[src/rtl/wm8978_i2s_rx.sv]
// WM8978 I2S ADC receiver: oversamples the codec-driven BCLK/LRCK/ADCDAT with the
// system clock and delivers paired left/right samples once the codec is configured.
module wm8978_i2s_rx #(
  parameter int WL = 32
) (
  input  logic          clk,
  input  logic          rst,
  input  logic          cfg_done,
  input  logic          aud_bclk,
  input  logic          aud_lrc,
  input  logic          aud_adcdat,
  output logic [WL-1:0] left_data,
  output logic [WL-1:0] right_data,
  output logic          rx_done,
  output logic          frame_err
);

  localparam int CW = $clog2(WL + 1);

  typedef enum logic [1:0] {IDLE, ARM, SHIFT, WAIT} state_t;

  state_t          state_q;
  logic [2:0]      bclk_q;
  logic [1:0]      lrc_q;
  logic [1:0]      dat_q;
  logic            lrc_prev_q;
  logic            chan_q;
  logic            held_valid_q;
  logic [CW-1:0]   bit_cnt_q;
  logic [WL-1:0]   shift_q;
  logic [WL-1:0]   held_q;
  logic [WL-1:0]   left_q;
  logic [WL-1:0]   right_q;
  logic            rx_done_q;
  logic            frame_err_q;

  logic            bclk_rise;
  logic            lrc_s;
  logic            dat_s;
  logic            lrc_edge;
  logic            word_last;
  logic [WL-1:0]   shift_d;
  logic [CW-1:0]   cnt_d;

  // Data shares the BCLK pipeline depth, so dat_s is the value present at the BCLK rising edge.
  always_ff @(posedge clk or posedge rst) begin
    if (rst) begin
      bclk_q <= '0;
      lrc_q  <= '0;
      dat_q  <= '0;
    end else begin
      bclk_q <= {bclk_q[1:0], aud_bclk};
      lrc_q  <= {lrc_q[0], aud_lrc};
      dat_q  <= {dat_q[0], aud_adcdat};
    end
  end

  assign bclk_rise = bclk_q[1] & ~bclk_q[2];
  assign lrc_s     = lrc_q[1];
  assign dat_s     = dat_q[1];
  assign lrc_edge  = lrc_s ^ lrc_prev_q;
  assign word_last = (bit_cnt_q == CW'(WL - 1));
  assign shift_d   = {shift_q[WL-2:0], dat_s};
  assign cnt_d     = bit_cnt_q + 1'b1;

  always_ff @(posedge clk or posedge rst) begin
    if (rst) begin
      state_q      <= IDLE;
      lrc_prev_q   <= 1'b0;
      chan_q       <= 1'b0;
      held_valid_q <= 1'b0;
      bit_cnt_q    <= '0;
      shift_q      <= '0;
      held_q       <= '0;
      left_q       <= '0;
      right_q      <= '0;
      rx_done_q    <= 1'b0;
      frame_err_q  <= 1'b0;
    end else begin
      rx_done_q   <= 1'b0;
      frame_err_q <= 1'b0;
      if (bclk_rise) lrc_prev_q <= lrc_s;
      if (!cfg_done) begin
        state_q      <= IDLE;
        bit_cnt_q    <= '0;
        held_valid_q <= 1'b0;
      end else if (bclk_rise) begin
        case (state_q)
          IDLE: state_q <= ARM;
          ARM: begin
            if (lrc_edge && !lrc_s) begin
              state_q   <= SHIFT;
              chan_q    <= 1'b0;
              bit_cnt_q <= '0;
            end
          end
          SHIFT: begin
            shift_q   <= shift_d;
            bit_cnt_q <= cnt_d;
            if (lrc_edge && !word_last) begin
              // Early LRCK edge: drop the partial word; a cut-short left word also voids the pair.
              frame_err_q <= 1'b1;
              if (!chan_q) held_valid_q <= 1'b0;
              chan_q    <= lrc_s;
              bit_cnt_q <= '0;
            end else if (word_last) begin
              if (!chan_q) begin
                held_q       <= shift_d;
                held_valid_q <= 1'b1;
              end else if (held_valid_q) begin
                left_q       <= held_q;
                right_q      <= shift_d;
                rx_done_q    <= 1'b1;
                held_valid_q <= 1'b0;
              end
              // Slot length equal to WL: the LSB shares its rise with the next channel's delay bit.
              if (lrc_edge) begin
                chan_q    <= lrc_s;
                bit_cnt_q <= '0;
              end else begin
                state_q <= WAIT;
              end
            end
          end
          WAIT: begin
            if (lrc_edge) begin
              state_q   <= SHIFT;
              chan_q    <= lrc_s;
              bit_cnt_q <= '0;
            end
          end
          default: state_q <= IDLE;
        endcase
      end
    end
  end

  assign left_data  = left_q;
  assign right_data = right_q;
  assign rx_done    = rx_done_q;
  assign frame_err  = frame_err_q;

endmodule

[config.mk]
export PLATFORM = asap7
export DESIGN_NAME = wm8978_i2s_rx
export DESIGN_NICKNAME = d
export VERILOG_FILES = /design/src/rtl/wm8978_i2s_rx.sv
export SDC_FILE = /design/constraint.sdc
export NUM_CORES = 1
export LEC_CHECK = 0
export BUFFER_PORTS_ARGS = -buffer_cell BUFx3_ASAP7_75t_R
export CORE_UTILIZATION = 28
export CORNER = BC
export DETAILED_ROUTE_END_ITERATION = 6
export PLACE_DENSITY = 0.5
export SLEW_MARGIN = 20
export SYNTH_ARGS = -nofsm -noshare
export SYNTH_HDL_FRONTEND = slang
export SYNTH_SLANG_ARGS = --single-unit
[constraint.sdc]
# times in ps, capacitances in fF
create_clock -name clk -period 420 [get_ports clk]
set_input_delay 84 -clock clk [delete_from_list [all_inputs] [get_ports clk]]
set_output_delay 84 -clock clk [all_outputs]
set_load 0.5 [all_outputs]
# After elaboration in Yosys (flattened, before gate mapping)

Cells that the tools add are included.

Input bits: 6
Memory bits (writable): 0
Register bits: 147
Memories: 0
Logic and storage cells: 88
Latch bits: 0
Memory bits (read-only): 0
Output and inout bits: 66

Equal/unequal tests: 16
Add/sub/neg operators: 1
Mux-type cells: 39
Reductions and logical operators: 13
Shift-type cells: 0
$lt $le $gt $ge: 0
$mul: 0
Bitwise gates (word level): 5
Divide/modulo/power cells: 0

Operators by type and width:

| operator            | number |
|---|---|
| $mux 6              | 7 |
| $mux 1              | 22 |
| $ne 3x3->1 const B  | 7 |
| $pmux 6 s3          | 1 |
| $mux 2              | 7 |
| $reduce_and 6->1    | 2 |
| $pmux 2 s4          | 1 |
| $reduce_and 4->1    | 2 |
| $reduce_and 7->1    | 1 |
| $add 6x1->6 const B | 1 |
| $eq 6x5->1 const B  | 1 |
| $reduce_and 5->1    | 1 |
| $eq 2x2->1 const B  | 2 |
| $ne 2x1->1 const B  | 2 |
| $ne 4x1->1 const B  | 1 |
| $ne 3x1->1 const B  | 1 |
| $not 1->1           | 3 |
| $pmux 1 s3          | 1 |
| $reduce_and 3->1    | 1 |
| $reduce_bool 3->1   | 1 |
| $eq 2x1->1 const B  | 1 |
| $logic_and 1x1->1   | 2 |
| $logic_not 1->1     | 2 |
| $logic_not 2->1     | 1 |
| other kinds (3)     | 3 |

# Longest topological paths before layout

Gate-level depths: netlist (run 1).

Depth in word-level cells: 7
Depth in mapped cells: 9
Depth with buffers taken out: 6

# Least setup slack after synthesis (run 1)

OpenSTA, ideal clock, no wires.

Path type: reg2reg
From: reg state_q[1]
To: reg right_q[18] (netlist: right_data[18])
Path buffers: 3
Required time: 405.4 ps
Arrival: 202.0 ps
Clock period less this slack: 216.7 ps
Cell stages (with the launch flop): 9
Setup time: 14.6 ps
Slack: 203.3 ps
Cells stage by stage: DFFASRHQNx1 -> INVx2 -> AND4x1 -> BUFx6f -> AND2x4 -> AND4x2 -> BUFx12f -> BUFx6f -> OA21x2

Word-level cells in the longest chain between the ends: 2

Ends and longest elaborated chain:

| what                       | RTL line | text |
|---|---|---|
| start, declared            | 22       | `state_t state_q;` |
| start signal, assigned     | 68       | `state_q <= IDLE;` |
| start signal, assigned     | 84       | `state_q <= IDLE;` |
| start signal, assigned     | 89       | `IDLE: state_q <= ARM;` |
| $eq 2x2->1                 | 88       | `case (state_q)` |
| $reduce_and 7->1 (no line) | n/a      |  |
| end signal, assigned       | 112      | `right_q <= shift_d;` |
| end, declared              | 33       | `logic [WL-1:0] right_q;` |

Every way passes these cells.
A chain may end at the register's enable or synchronous reset.

# Final worst setup path (run 1)

From: reg state_q[1]
To: reg right_q[25] (netlist: right_data[25])

Same word-level chain as after synthesis.

==> results, run 1 <==
- The total number of vias is around 5700.
- The area growth from synthesis to final layout is 19.1%.
- The floorplan row count is 68.
- By area the synthesized netlist is led by DFFASRHQNx1, AOI21x1, OA21x2, NAND2x1, INVx1.
- Including well taps, the total number of placed cells is 910.
- For this run, the slowest stage of the critical path takes 62 ps.
- The fraction of final layout cells sized beyond drive strength 1 is between 20% and 30%.
- In the synthesized netlist, the number of instances is roughly 580.
- The maximum buffer depth of the clock tree is 2.
- The endpoint class of the critical path is a register.
- The reg2reg setup slack is 102 ps.
- The startpoint kind of the worst setup timing path is a register.
- The startpoint identified for the worst register-to-register timing path is state_q[1]$_DFFE_PP0P_.
- The critical path goes through INVx2 -> AND4x1 -> AND2x4 -> AND4x2 -> BUFx3 -> OA21x2.
- The hold path startpoint is aud_bclk.
- The design draws ~0.93 mW.
- The worst path arrival time is 366 ps.
- The setup violation total in the final timing report is 0.
- The finished cells cover 114 sq um.
- The floorplan step defined a die boundary enclosing 419 sq um.
- In this run the static leakage power is 61.5 nW.
- For this design the ratio of total power to cell area is roughly 8200 mW/mm^2.
- The flow ran to the end, and the final reports show no timing, DRC or antenna violations.
- For this design, the sink count on the clock tree is between 100 and 150.
- The max-capacitance violation count is 0.
- The synthesized design devotes to its leading area cell type between 50% and 60% of total area.
- The die is ~20 um tall.
- The worst register-to-register path ends at right_data[25]$_DFFE_PP0P_.
- The final-layout setup total negative slack is 0 ps.
- The share of the clock period used by the worst path is 75.8%.
- The first global-routing pass estimated approximately 2.7 mm of wire.
- After synthesis, the share of flip-flops with an asynchronous set or reset is 100%.
- After synthesis the netlist holds a flip-flop and latch count of 147.
- The number of unique standard cell types used by synthesis is 29.
- The worst hold path cell count is 1.
- Routability-driven placement finished with a final weighted congestion of between 0.5 and 0.6.
- The worst pin sits at a relative slew slack of a little under half.
- The total CTS buffers is 17.
- For this run, the register share of the synthesized area comes to 58.4%.
- The initial core utilization is approximately 28%.
- The root buffer cell is BUFx4.
- Once the clock tree was built, the setup fixing pass inserted 0 buffers.
- The post-synth design cell area is ~95 sq um.
- The CTS tree is done.
- The number of global-route vias before repair came to between 5000 and 6000.
- The total cell area at the placement stage is approximately 110 sq um.
- The H-tree generated during clock tree synthesis spans 4 levels.
- The pre-antenna-repair detailed-routing pass consisted of 3 iterations.
- The wire length reported by the detailed router is about 1.7 mm.
- Pin placement for this block handled slightly above 70 I/O pins.
- The number of DRC markers after the initial detailed-route iteration is 215.
- The maximum clock rate is 3140 MHz.
- The worst-path maximum fanout is 51.
- The number of failing hold endpoints at the final stage came to 0.
- After clock tree synthesis, the clock-pin slew on the worst setup and hold paths is 14 ps.
- The clock arrives with ~4.1 ps of skew.
- The worst min-delay path category is primary input to register.
- The total overflow left after global routing is 0.
- The final HPWL from detailed placement is between 1 and 1.5 mm.
- Global routing used 5.18% of the available tracks across all layers.
- For this run, the number of Yosys warnings is 1.
- The count of hold-fix buffers inserted at cts is 0.
- The hold path endpoint is bclk_q[0]$_DFF_PP0_.
- The number of antenna diodes in the final layout is 0.
- Input and output buffers added on the ports amount to 71.
- The remaining antenna violation count after routing is 0.
- The maximum number of pins on one net before global-route repair is 73.
- In this run the mean area of a mapped cell was 0.164 sq um.
- For the pin with the worst max-slew slack, the measured transition is around 180 ps.
- The number of pins with negative max-slew slack in the final report is 0.
- In the synthesized netlist the dominant register cell turns out to be DFFASRHQNx1.
- The finished layout holds between 900 and 1000 standard cells, fillers aside.
- The category of the critical setup timing path is register to register.
- The critical-path cell with the highest stage delay is AND4x1.
- The most area-hungry cell type in the Yosys netlist is DFFASRHQNx1.
- The placeable core area is between 300 and 400 sq um.
- The number of fillers in the final layout is 1625.
- The path depth of the worst reg2reg path is 6.
- Across the VDD grid, the largest voltage drop is around 0.0029 V.
- The time the worst path needs with I/O delays and setup is 318 ps.
- After detailed routing, the average wire length per cell comes to about 1.8 um.
- Data on the critical path is required at its endpoint by ~470 ps.
- Clock latency on the worst-skew pair, taken at its later pin, is roughly 62 ps.
- The post-CTS resize count is 0.
- At the end of the flow, the number of nets in the layout was around 800.
- Setup repair after global routing left no endpoint under its margin.
- The remaining design rule violation count is 0.
- The die is between 20 and 25 um wide.
- After detailed routing, the number of vias per cell comes to 6.00.
flip-flops by register name, summed over array words and instances, names as in the netlist, 2 cells and up:
| name | cells |
|---|---|
| lrc_q | 2 |
| dat_q | 2 |
| right_data | 32 |
| left_data | 32 |
| held_q | 32 |
| bclk_q | 3 |
| bit_cnt_q | 6 |
| shift_q | 31 |
| state_q | 2 |
final cells by class:
class,instances,area [sq um],share of cell area [%]
clock buffer,20,4.01,3.53
clock inverter,12,1.34,1.18
inverter,86,3.82,3.36
multi-input combinational,316,31.4,27.6
sequential,147,55.7,49.0
tap,136,3.97,3.49
tie,147,6.43,5.66
timing repair buffer,78,6.94,6.11
cells in the final DEF, fill, tap and decap left out:
master	instances
AND2x2	38
BUFx3	76
AOI221x1	1
TIEHIx1	147
BUFx12	2
OA31x2	1
OR3x1	4
BUFx6f	2
BUFx10	16
AND4x2	1
OR4x1	2
CKINVDCx6p67	1
INVx1	83
AND2x4	1
OR2x2	1
BUFx4	1
XNOR2x2	1
AND4x1	1
OA22x2	1
BUFx8	1
AND3x1	36
NOR2x1	7
INVx4	1
OA21x2	69
XOR2x2	1
AND5x1	2
AO221x1	2
INVx2	2
NAND2x1	68
AO32x1	5
INVx3	5
AOI21x1	64
DFFASRHQNx1	147
AO21x1	10
INVx5	6
per-stage QoR:
step | setup slack (ps) | hold slack, ps | utilization (%)
CTS | 112 | 16.8 | 33.6
global placement | 115 | 31.0 | 32.0
floorplan | 60.9 | 30.8 | -
global route | 94.3 | 12.3 | 33.6
detailed placement | 114 | 31.1 | 32.0
finish | 102 | 18.4 | 33.6
worst max-delay path, delay by kind of cell (launching register included):
family,cells,cell delay [ps]
flops,1,59
simple gates,3,125
buf+inv,2,64
compound gates,1,31
worst max-delay path by stage:
| stage | from | to | slack, ps |
|---|---|---|---|
| 5_1_grt | state_q[1]$_DFFE_PP0P_ | right_data[27]$_DFFE_PP0P_ | 94 |
| 2_1_floorplan | rst | bclk_q[0]$_DFF_PP0_ | 61 |
| 4_1_cts | state_q[1]$_DFFE_PP0P_ | right_data[17]$_DFFE_PP0P_ | 112 |
| 3_3_place_gp | state_q[1]$_DFFE_PP0P_ | left_data[21]$_DFFE_PP0P_ | 115 |
| 3_5_place_dp | state_q[1]$_DFFE_PP0P_ | left_data[21]$_DFFE_PP0P_ | 114 |
| 6_report | state_q[1]$_DFFE_PP0P_ | right_data[25]$_DFFE_PP0P_ | 102 |
per-layer routing:
layer / vias up / wire length, um / GRT usage, %
M7: - / 0 / 0
M6: 0 / 0 / 0
M5: 0 / 46 / 1.48
M4: 57 / 99 / 1.82
M3: 190 / 809 / 9.84
M2: 3269 / 751 / 12.4
M1: 2138 / - / -
Yosys cell counts, types with 5 or more instances:
library cell  number
AND3x1            36
OA21x2            69
NOR2x1             7
NAND2x1           68
AOI21x1           64
BUFx2             14
BUFx12f            7
AO32x1             5
DFFASRHQNx1      147
AND2x2            38
BUFx6f             9
AO21x1            10
INVx1             84
logic make-up (layout without fill, tap and decap cells):
logic type      count (synthesis)  in the layout  share of synthesized area, %
xor+xnor                        2              2                         0.336
compound gates                153            153                          17.6
simple gates                  161            161                          15.0
other cells                     1            147                        0.0458
buf+inv                       119            196                          8.62
flops                         147            147                          58.4
power by group:
part	switching (mW)	internal (mW)
Combinational	0.0322	0.00833
Sequential	0.00364	0.367
Clock	0.230	0.287
Total	0.266	0.662
Power figures use the tool's default switching activity.
==> run 2: changes to the inputs <==
ABC_AREA = 1   (was not set)
clock period = 293 ps   (was 420 ps; I/O delays follow)
==> run 2 against run 1 <==
Sequential power grew 77%; maximum frequency grew 27%; clock-buffer cell count grew 4; flip-flop and latch count is the same; utilization grew 0.56 points; total power grew 66%; non-clock buffer count grew 10; via count grew 4.7%; combinational power grew to 3.4 times the previous value; hold slack lost 13 ps; clock power grew 44%; largest power group unchanged; highest routed layer unchanged.
==> results, run 2 <==
- The run finished with clean final reports.
- Setup violations remaining at the end of the flow were counted as 0.
- The fraction of power consumed by sequential logic is between 40% and 50%.
- The CTS tree is done.
- For this run, the register share of the synthesized area comes to between 50% and 60%.
- The number of pins with negative max-slew slack in the final report was 0.
- The post-layout instance count excluding filler cells is roughly 1000.
- The fraction of post-synthesis cell area in the top cell type by area is between 50% and 60%.
- The cell count after synthesis came out at 612.
- Internal power comes to approximately 1.1 mW.
- The switching power is about 0.45 mW.
- The later pin in the worst-skew pair is clocked with a latency of 62 ps.
- The pre-antenna-repair detailed-routing pass consisted of 2 iterations.
- The fraction of final layout cells sized beyond drive strength 1 is roughly a fifth.
- Of the total power, the share spent switching nets is between 20% and 30%.
- In the final timing run, aggregate negative setup slack is 0 ps.
- The worst hold path belongs to the class primary input to asynchronous set/reset pin.
- The remaining design rule violation count is 0.
- In the final layout, the multi-input gates occupy about 36 sq um.
- The most used flip-flop cell after synthesis is DFFASRHQNx1.
- 72 I/O pins were placed.
- After the last flow step, the layout net total stands at 837.
- The area growth from synthesis to final layout is 19.9%.
- The floorplan row count is just under 70.
- Power spread over the standard cell area amounts to 12800 mW/mm^2.
- The per-instance average area after synthesis is between 0.15 and 0.2 sq um.
- Synthesis inferred roughly 150 register bits.
- Ranked by instance count, the synthesized netlist is headed by DFFASRHQNx1, OAI21x1, INVx1.
- The worst setup path is launched from a register.
- The fraction of registers with async set/reset is between 90% and 100%.
- The number of global-route vias before repair is 5457.
- The total inserted antenna cells is 0.
- The clock passes through at most 2 buffers.
- The clock transition at the registers of the reported paths is 12 ps.
- For this design, the sink count on the clock tree is around 150.
- The number of failing hold endpoints at the final stage came to 0.
- The total CTS buffers is 17.
- Buffers added to address setup during post-CTS repair amount to 0.
- The count of buffers from port buffering is between 70 and 80.
- The chip width is 20.9 um.
- The H-tree was split into 4 levels.
- The category of the critical setup timing path is register to register.
- Leaving out fill and tap cells, the most frequent cells in the layout are DFFASRHQNx1, TIEHIx1, OAI21x1.
- The required time of the worst setup path is around 340 ps.
- The overflow left after global routing is 0.
- The die is roughly 21 um tall.
- The total number of vias is a little under 6000.
- The clock share of power is 48.4%.
- Derived from the worst setup path, the maximum achievable clock frequency is between 3000 and 4000 MHz.
- After floorplanning, the core was sized to cover 351 sq um.
- For this run, the number of Yosys warnings is 1.
- Setup repair after global routing left no endpoint under its margin.
- The worst-path maximum fanout is 34.
- The number of fillers in the final layout is between 1500 and 2000.
- After synthesis the cells add up to ~100 sq um.
- For this run, the total global-route usage over all layers was measured as 5.38%.
- The max-capacitance violation count is 0.
- Routability-driven placement finished with a final weighted congestion of approximately 0.52.
- At the pin with the least slew margin, the transition time is ~110 ps.
- In this run, distinct cell masters in the synthesized netlist total 27.
- By area the synthesized netlist is led by DFFASRHQNx1, OAI21x1, AO21x1, NAND2x2, NAND2x1.
- The worst-case IR drop observed on VDD is ~0.0046 V.
- In the post-synthesis netlist, the cell with the most instances is DFFASRHQNx1.
- Of the total power, combinational logic draws 8.9%.
- The time the worst path needs with I/O delays and setup is approximately 250 ps.
- The area occupied by registers is about 56 sq um.
- Summed over all nets, the half-perimeter wirelength after detailed placement is roughly 1.2 mm.
- Post-CTS repair changed the size of 0 cells.
- In the routed layout, each cell is associated on average with a via count of 6.03.
- Summed over all cells, the static leakage comes to 62.2 nW.
- The wire length reported by the detailed router is 1.81 mm.
- The synthesized design spends more area on one cell type than any other, namely DFFASRHQNx1.
- The number of placed cells counting well taps is between 900 and 1000.
- Headroom to the max-slew limit came out at ~67%.
- The global-route wire length before repair is approximately 3 mm.
- STA puts the critical path data arrival time at between 200 and 300 ps.
- Once detail routing completed, the nets flagged for antenna violations numbered 0.
- The maximum number of pins on one net before global-route repair is between 40 and 50.
- The endpoint class of the critical path is a register.
- Between clock sinks in the finished design, the worst skew comes to between 3 and 4 ps.
- The floorplan step defined a die boundary enclosing roughly 440 sq um.
- The root buffer cell chosen for the clock tree is BUFx4.
- The first routing iteration left 79 violations.
- Once the floorplan was initialized, standard cells occupied between 20% and 30% of the core.
- In the finished design, the share of the clock period the worst path needs comes to 85.4%.
- After detailed routing, the average wire length per cell comes to around 1.8 um.
run 2: worst paths after layout:
kind	to	from	depth (start not counted)	slack, ps
min	bclk_q[0]$_DFF_PP0_	rst	2	6
max in group asynchronous	left_data[12]$_DFFE_PP0P_	rst	3	208
max	shift_q[30]$_DFFE_PP0P_	state_q[1]$_DFFE_PP0P_	6	43
max reg2reg	shift_q[30]$_DFFE_PP0P_	state_q[1]$_DFFE_PP0P_	6	43
min in group clk	bclk_q[0]$_DFF_PP0_	aud_bclk	2	6
min reg2reg	dat_q[1]$_DFF_PP0_	dat_q[0]$_DFF_PP0_	1	31
run 2: layout make-up:
class | instances | area share [%]
Clock inverter | 7 | 0.437
Timing Repair Buffer | 88 | 6.62
Sequential cell | 147 | 46.4
Tap cell | 138 | 3.35
Tie cell | 147 | 5.36
Clock buffer | 24 | 3.89
Inverter | 94 | 3.49
Multi-Input combinational cell | 336 | 30.4
run 2: routing by layer:
layer / up-vias / GRT usage [%] / wire [um]
M7: - / 0 / 0
M6: 0 / 0 / 0
M5: 0 / 1.49 / 45
M4: 60 / 2.03 / 118
M3: 216 / 10.1 / 867
M2: 3407 / 12.8 / 782
M1: 2234 / - / -
run 2: worst max-delay path, cell delays in order (launching register included):
cell         delay, ps
DFFASRHQNx1         62
INVx2               19
AND3x4              40
NAND2x2             14
BUFx3               44
NAND2x1             19
OA21x2              18
run 2: timing repair:
action / CTS / global route
hold endpoints to repair: 3 / 0
endpoints found under the setup margin: 0 / 0
hold buffers: 3 / 0
run 2: cells by family (layout without fill, tap and decap cells):
group                  count (synthesis)  in the layout  synth area share, %
AO/OA/AOI/OAI                        218            218                 23.5
flip-flops                           147            147                 55.7
buffers and inverters                128            213                 7.78
AND/OR/NAND/NOR                      116            116                 12.7
XOR/XNOR                               2              2                0.321
other                                  1            147               0.0437
run 2: power by group through the flow:
| stage | Clock (mW) | Sequential (mW) | Combinational, mW |
|---|---|---|---|
| 2_1_floorplan | 0 | 0.662 | 0.125 |
| 3_3_place_gp | 0 | 0.671 | 0.136 |
| 3_5_place_dp | 0 | 0.672 | 0.136 |
| 4_1_cts | 0.762 | 0.659 | 0.137 |
| 5_1_grt | 0.784 | 0.662 | 0.147 |
| 6_report | 0.747 | 0.658 | 0.137 |
run 2: stage by stage:
stage | util (%) | setup WS, ps | area, sq um | power [mW] | hold slack, ps
floorplan | - | 93.7 | 106 | 0.787 | 30.8
global placement | 32.6 | 47.1 | 115 | 0.807 | 31.0
detailed placement | 32.6 | 48.3 | 115 | 0.808 | 31.1
CTS | 34.2 | 45.8 | 120 | 1.56 | 3.12
global route | 34.2 | 33.7 | 120 | 1.59 | 1.77
finish | 34.2 | 42.8 | 120 | 1.54 | 5.69
==> run 3: changes to the inputs <==
PLACE_DENSITY = 0.51   (was 0.5)
clock period = 220 ps   (was 293 ps; I/O delays follow)
==> run 3 against run 2 <==
Global-route usage fell by 0.052 points; non-clock buffer count grew 25; sequential share of layout area down 1.0 points; total power is 30% higher; cell area up 2.2%; via count increased by 0.51%; wire length decreased by 0.44%; clock power up 25%; first-iteration DRC count rose by 56%; critical path type unchanged; largest cell class unchanged; largest power group unchanged; highest routed layer unchanged.
==> results, run 3 (synthesized netlist as in run 2, its figures left out) <==
- The flow ran to the end, and the final reports show no timing, DRC or antenna violations.
- Across the VDD grid, the largest voltage drop is 0.00520 V.
- For this run, global-route usage on M2 was measured as between 10% and 20%.
- The combinational group share of total power is a little under a tenth.
- The CTS tree is done.
- Global routing used around 5.3% of the available tracks.
- The detail route stage leaves a number of antenna-violating nets equal to 0.
- The startpoint kind of the worst setup timing path is a register.
- The wire-length estimate of the detail-placed layout is 1.26 mm.
- The post-layout worst setup margin is roughly 4.2 ps.
- Setup violations remaining at the end of the flow were counted as 0.
- In the final routing, the length of wire on M2 measures 771 um.
- The maximum clock rate is 4630 MHz.
- The worst-case headroom to the max-slew limit is 67.6%.
- In the layout the commonest cells are DFFASRHQNx1, TIEHIx1, OAI21x1.
- The most heavily used metal layer in global routing is M2.
- The time the worst path needs with I/O delays and setup is roughly 220 ps.
- The die outline area is around 440 sq um.
- The worst-path maximum fanout is 37.
- The static leakage is 66.0 nW.
- For the final routed database, the setup TNS stands at 0 ps.
- The maximum buffer depth of the clock tree is 2.
- The fraction of power consumed by sequential logic is 43.8%.
- The number of ports placed on the die boundary is 72.
- Clock-pin slew was measured on the worst setup and hold paths at between 10 and 15 ps.
- The required time of the worst setup path is between 200 and 300 ps.
- The final clock skew is about 4.6 ps.
- The number of global-route vias before repair was 5544.
- The category of the critical setup timing path is register to register.
- For this design, the sink count on the clock tree is 147.
- The maximum number of pins on one net before global-route repair is 38.
- The share of the clock period used by the worst path is between 90% and 100%.
- The root buffer cell is BUFx4.
- The clock reaches the later pin of the worst-skew pair after between 60 and 70 ps.
- The area growth from synthesis to final layout is 22.6%.
- The setup check on the worst reg-to-reg path leaves a slack of 4 ps.
- The post-layout net count is roughly 860.
- The launching point of the worst reg2reg path is state_q[0]$_DFFE_PP0P_.
- The via density per instance is 5.91.
- The total inserted antenna cells is 0.
- Summing internal, switching and leakage power gives roughly 2.0 mW.
- The first routing iteration left approximately 120 violations.
- In the final layout, the share of cells above drive strength 1 is a little under a quarter.
- The number of failing hold endpoints at the final stage is 0.
- The floorplan row count is just under 70.
- The number of pins with negative max-slew slack in the final report came to 0.
- Of the total power, the share spent switching nets is between 30% and 40%.
- The clock share of power is a little under half.
- The core region is around 350 sq um.
- Port buffering added 71 buffers.
- The worst setup path is captured at a register.
- For this run, the share of the core covered by cells in the final layout is 34.9%.
- The internal power of the cells totals about 1.4 mW.
- The total number of vias is roughly 6000.
- Once placement finished, the instance area stood at ~120 sq um.
- Wires add up to roughly 1.8 mm.
- At the pin with the least slew margin, the transition time is 104 ps.
- The routed wire length on M3 is 865 um.
- The final estimated routing congestion in global placement is 0.523.
- The number of detailed-route iterations in the first pass is 4.
- In the global route stage, M3 resource usage came out at around a tenth.
- The switching power is 0.628 mW.
- The worst min-delay path category is primary input to asynchronous set/reset pin.
- The path depth of the worst reg2reg path is 7.
- The remaining design rule violation count is 0.
- The global-route wire length before repair is around 2.9 mm.
- The level count of the clock H-tree is 4.
- Buffers inserted during clock tree synthesis total 17.
- In this run the power density over the cells is 16300 mW/mm^2.
- The average wire per cell in the routed design is between 1.5 and 2 um.
- STA puts the critical path data arrival time at ~270 ps.
- The terminus of the critical flop-to-flop path is right_data[15]$_DFFE_PP0P_.
- The worst-case setup slack after placement is roughly 10 ps.
- The design area is 123 sq um.
- The total overflow left after global routing is 0.
- Measured along the y axis, the die boundary spans 20.9 um.
- Measured along the x axis, the die boundary spans 20.9 um.
- The routed length on M4 is roughly 120 um.
- In the global route stage, M4 resource usage came out at between 1.5 and 2%.
- The tool flagged a number of max-cap violations equal to 0.
- Once the floorplan was initialized, standard cells occupied roughly 28% of the core.
==> run 3: cell count changes in the layout (fill, tap and decap cells not counted), moves of 3 or more <==
cell and change:
BUFx2 +9, BUFx6f +4, INVx3 -3, INVx5 +5, NAND2x1 -7, BUFx3 +12, NAND2x2 +7, BUFx12 -3
==> run 3: how the worst max path moves through the flow <==
stage / start / to / slack [ps] / cells past startpoint
2_1_floorplan: bit_cnt_q[0]$_DFFE_PP0P_ / right_data[10]$_DFFE_PP0P_ / 21 / 8
3_3_place_gp: state_q[0]$_DFFE_PP0P_ / left_data[30]$_DFFE_PP0P_ / 13 / 7
3_5_place_dp: state_q[0]$_DFFE_PP0P_ / right_data[9]$_DFFE_PP0P_ / 10 / 8
4_1_cts: state_q[0]$_DFFE_PP0P_ / left_data[23]$_DFFE_PP0P_ / 7 / 7
5_1_grt: state_q[0]$_DFFE_PP0P_ / right_data[15]$_DFFE_PP0P_ / -5 / 7
6_report: state_q[0]$_DFFE_PP0P_ / right_data[15]$_DFFE_PP0P_ / 4 / 7
==> run 3: timing repair <==
action	CTS	global route
endpoints found under the setup margin	0	27
endpoints found under the hold margin	32	2
hold buffers	9	2
gates resized for setup	0	7
setup buffers	0	4
==> run 3: critical path, cell delays in order, from the launching register on <==
cell         delay (ps)
DFFASRHQNx1          55
INVx2                14
NOR2x2               11
AND4x1               28
NAND2x2              13
BUFx24               24
NAND2x2              24
OAI21x1              10
==> run 3: area by class of cell <==
class | instances | area, sq um
clock buffer | 21 | 3.86
clock inverter | 10 | 0.904
fill | 1638 | 228
inverter | 94 | 4.18
multi-input combinational | 336 | 36.9
sequential | 147 | 55.7
tap | 138 | 4.02
tie | 147 | 6.43
timing repair buffer | 113 | 10.6
==> run 3: power by group through the flow <==
stage / registers [mW] / clock network (mW) / logic [mW]
after floorplan: 0.881 / 0 / 0.166
after global placement: 0.895 / 0 / 0.184
after detailed placement: 0.894 / 0 / 0.185
after CTS: 0.878 / 0.947 / 0.189
after global routing: 0.881 / 0.980 / 0.205
final: 0.875 / 0.931 / 0.192
==> run 3: routing by layer <==
layer,part of all wire (%),vias up
M1,-,2284
M2,43,3392
M3,48,215
M4,6.4,56
M5,2.9,0
M6,0,0
M7,0,-
==> run 3: stage by stage <==
step | instances | hold slack [ps]
2_1_floorplan | 758 | 30.8
3_3_place_gp | 960 | 31.0
3_5_place_dp | 960 | 31.3
4_1_cts | 1000 | 0.580
5_1_grt | 1006 | 1.03
6_report | 1006 | 4.51
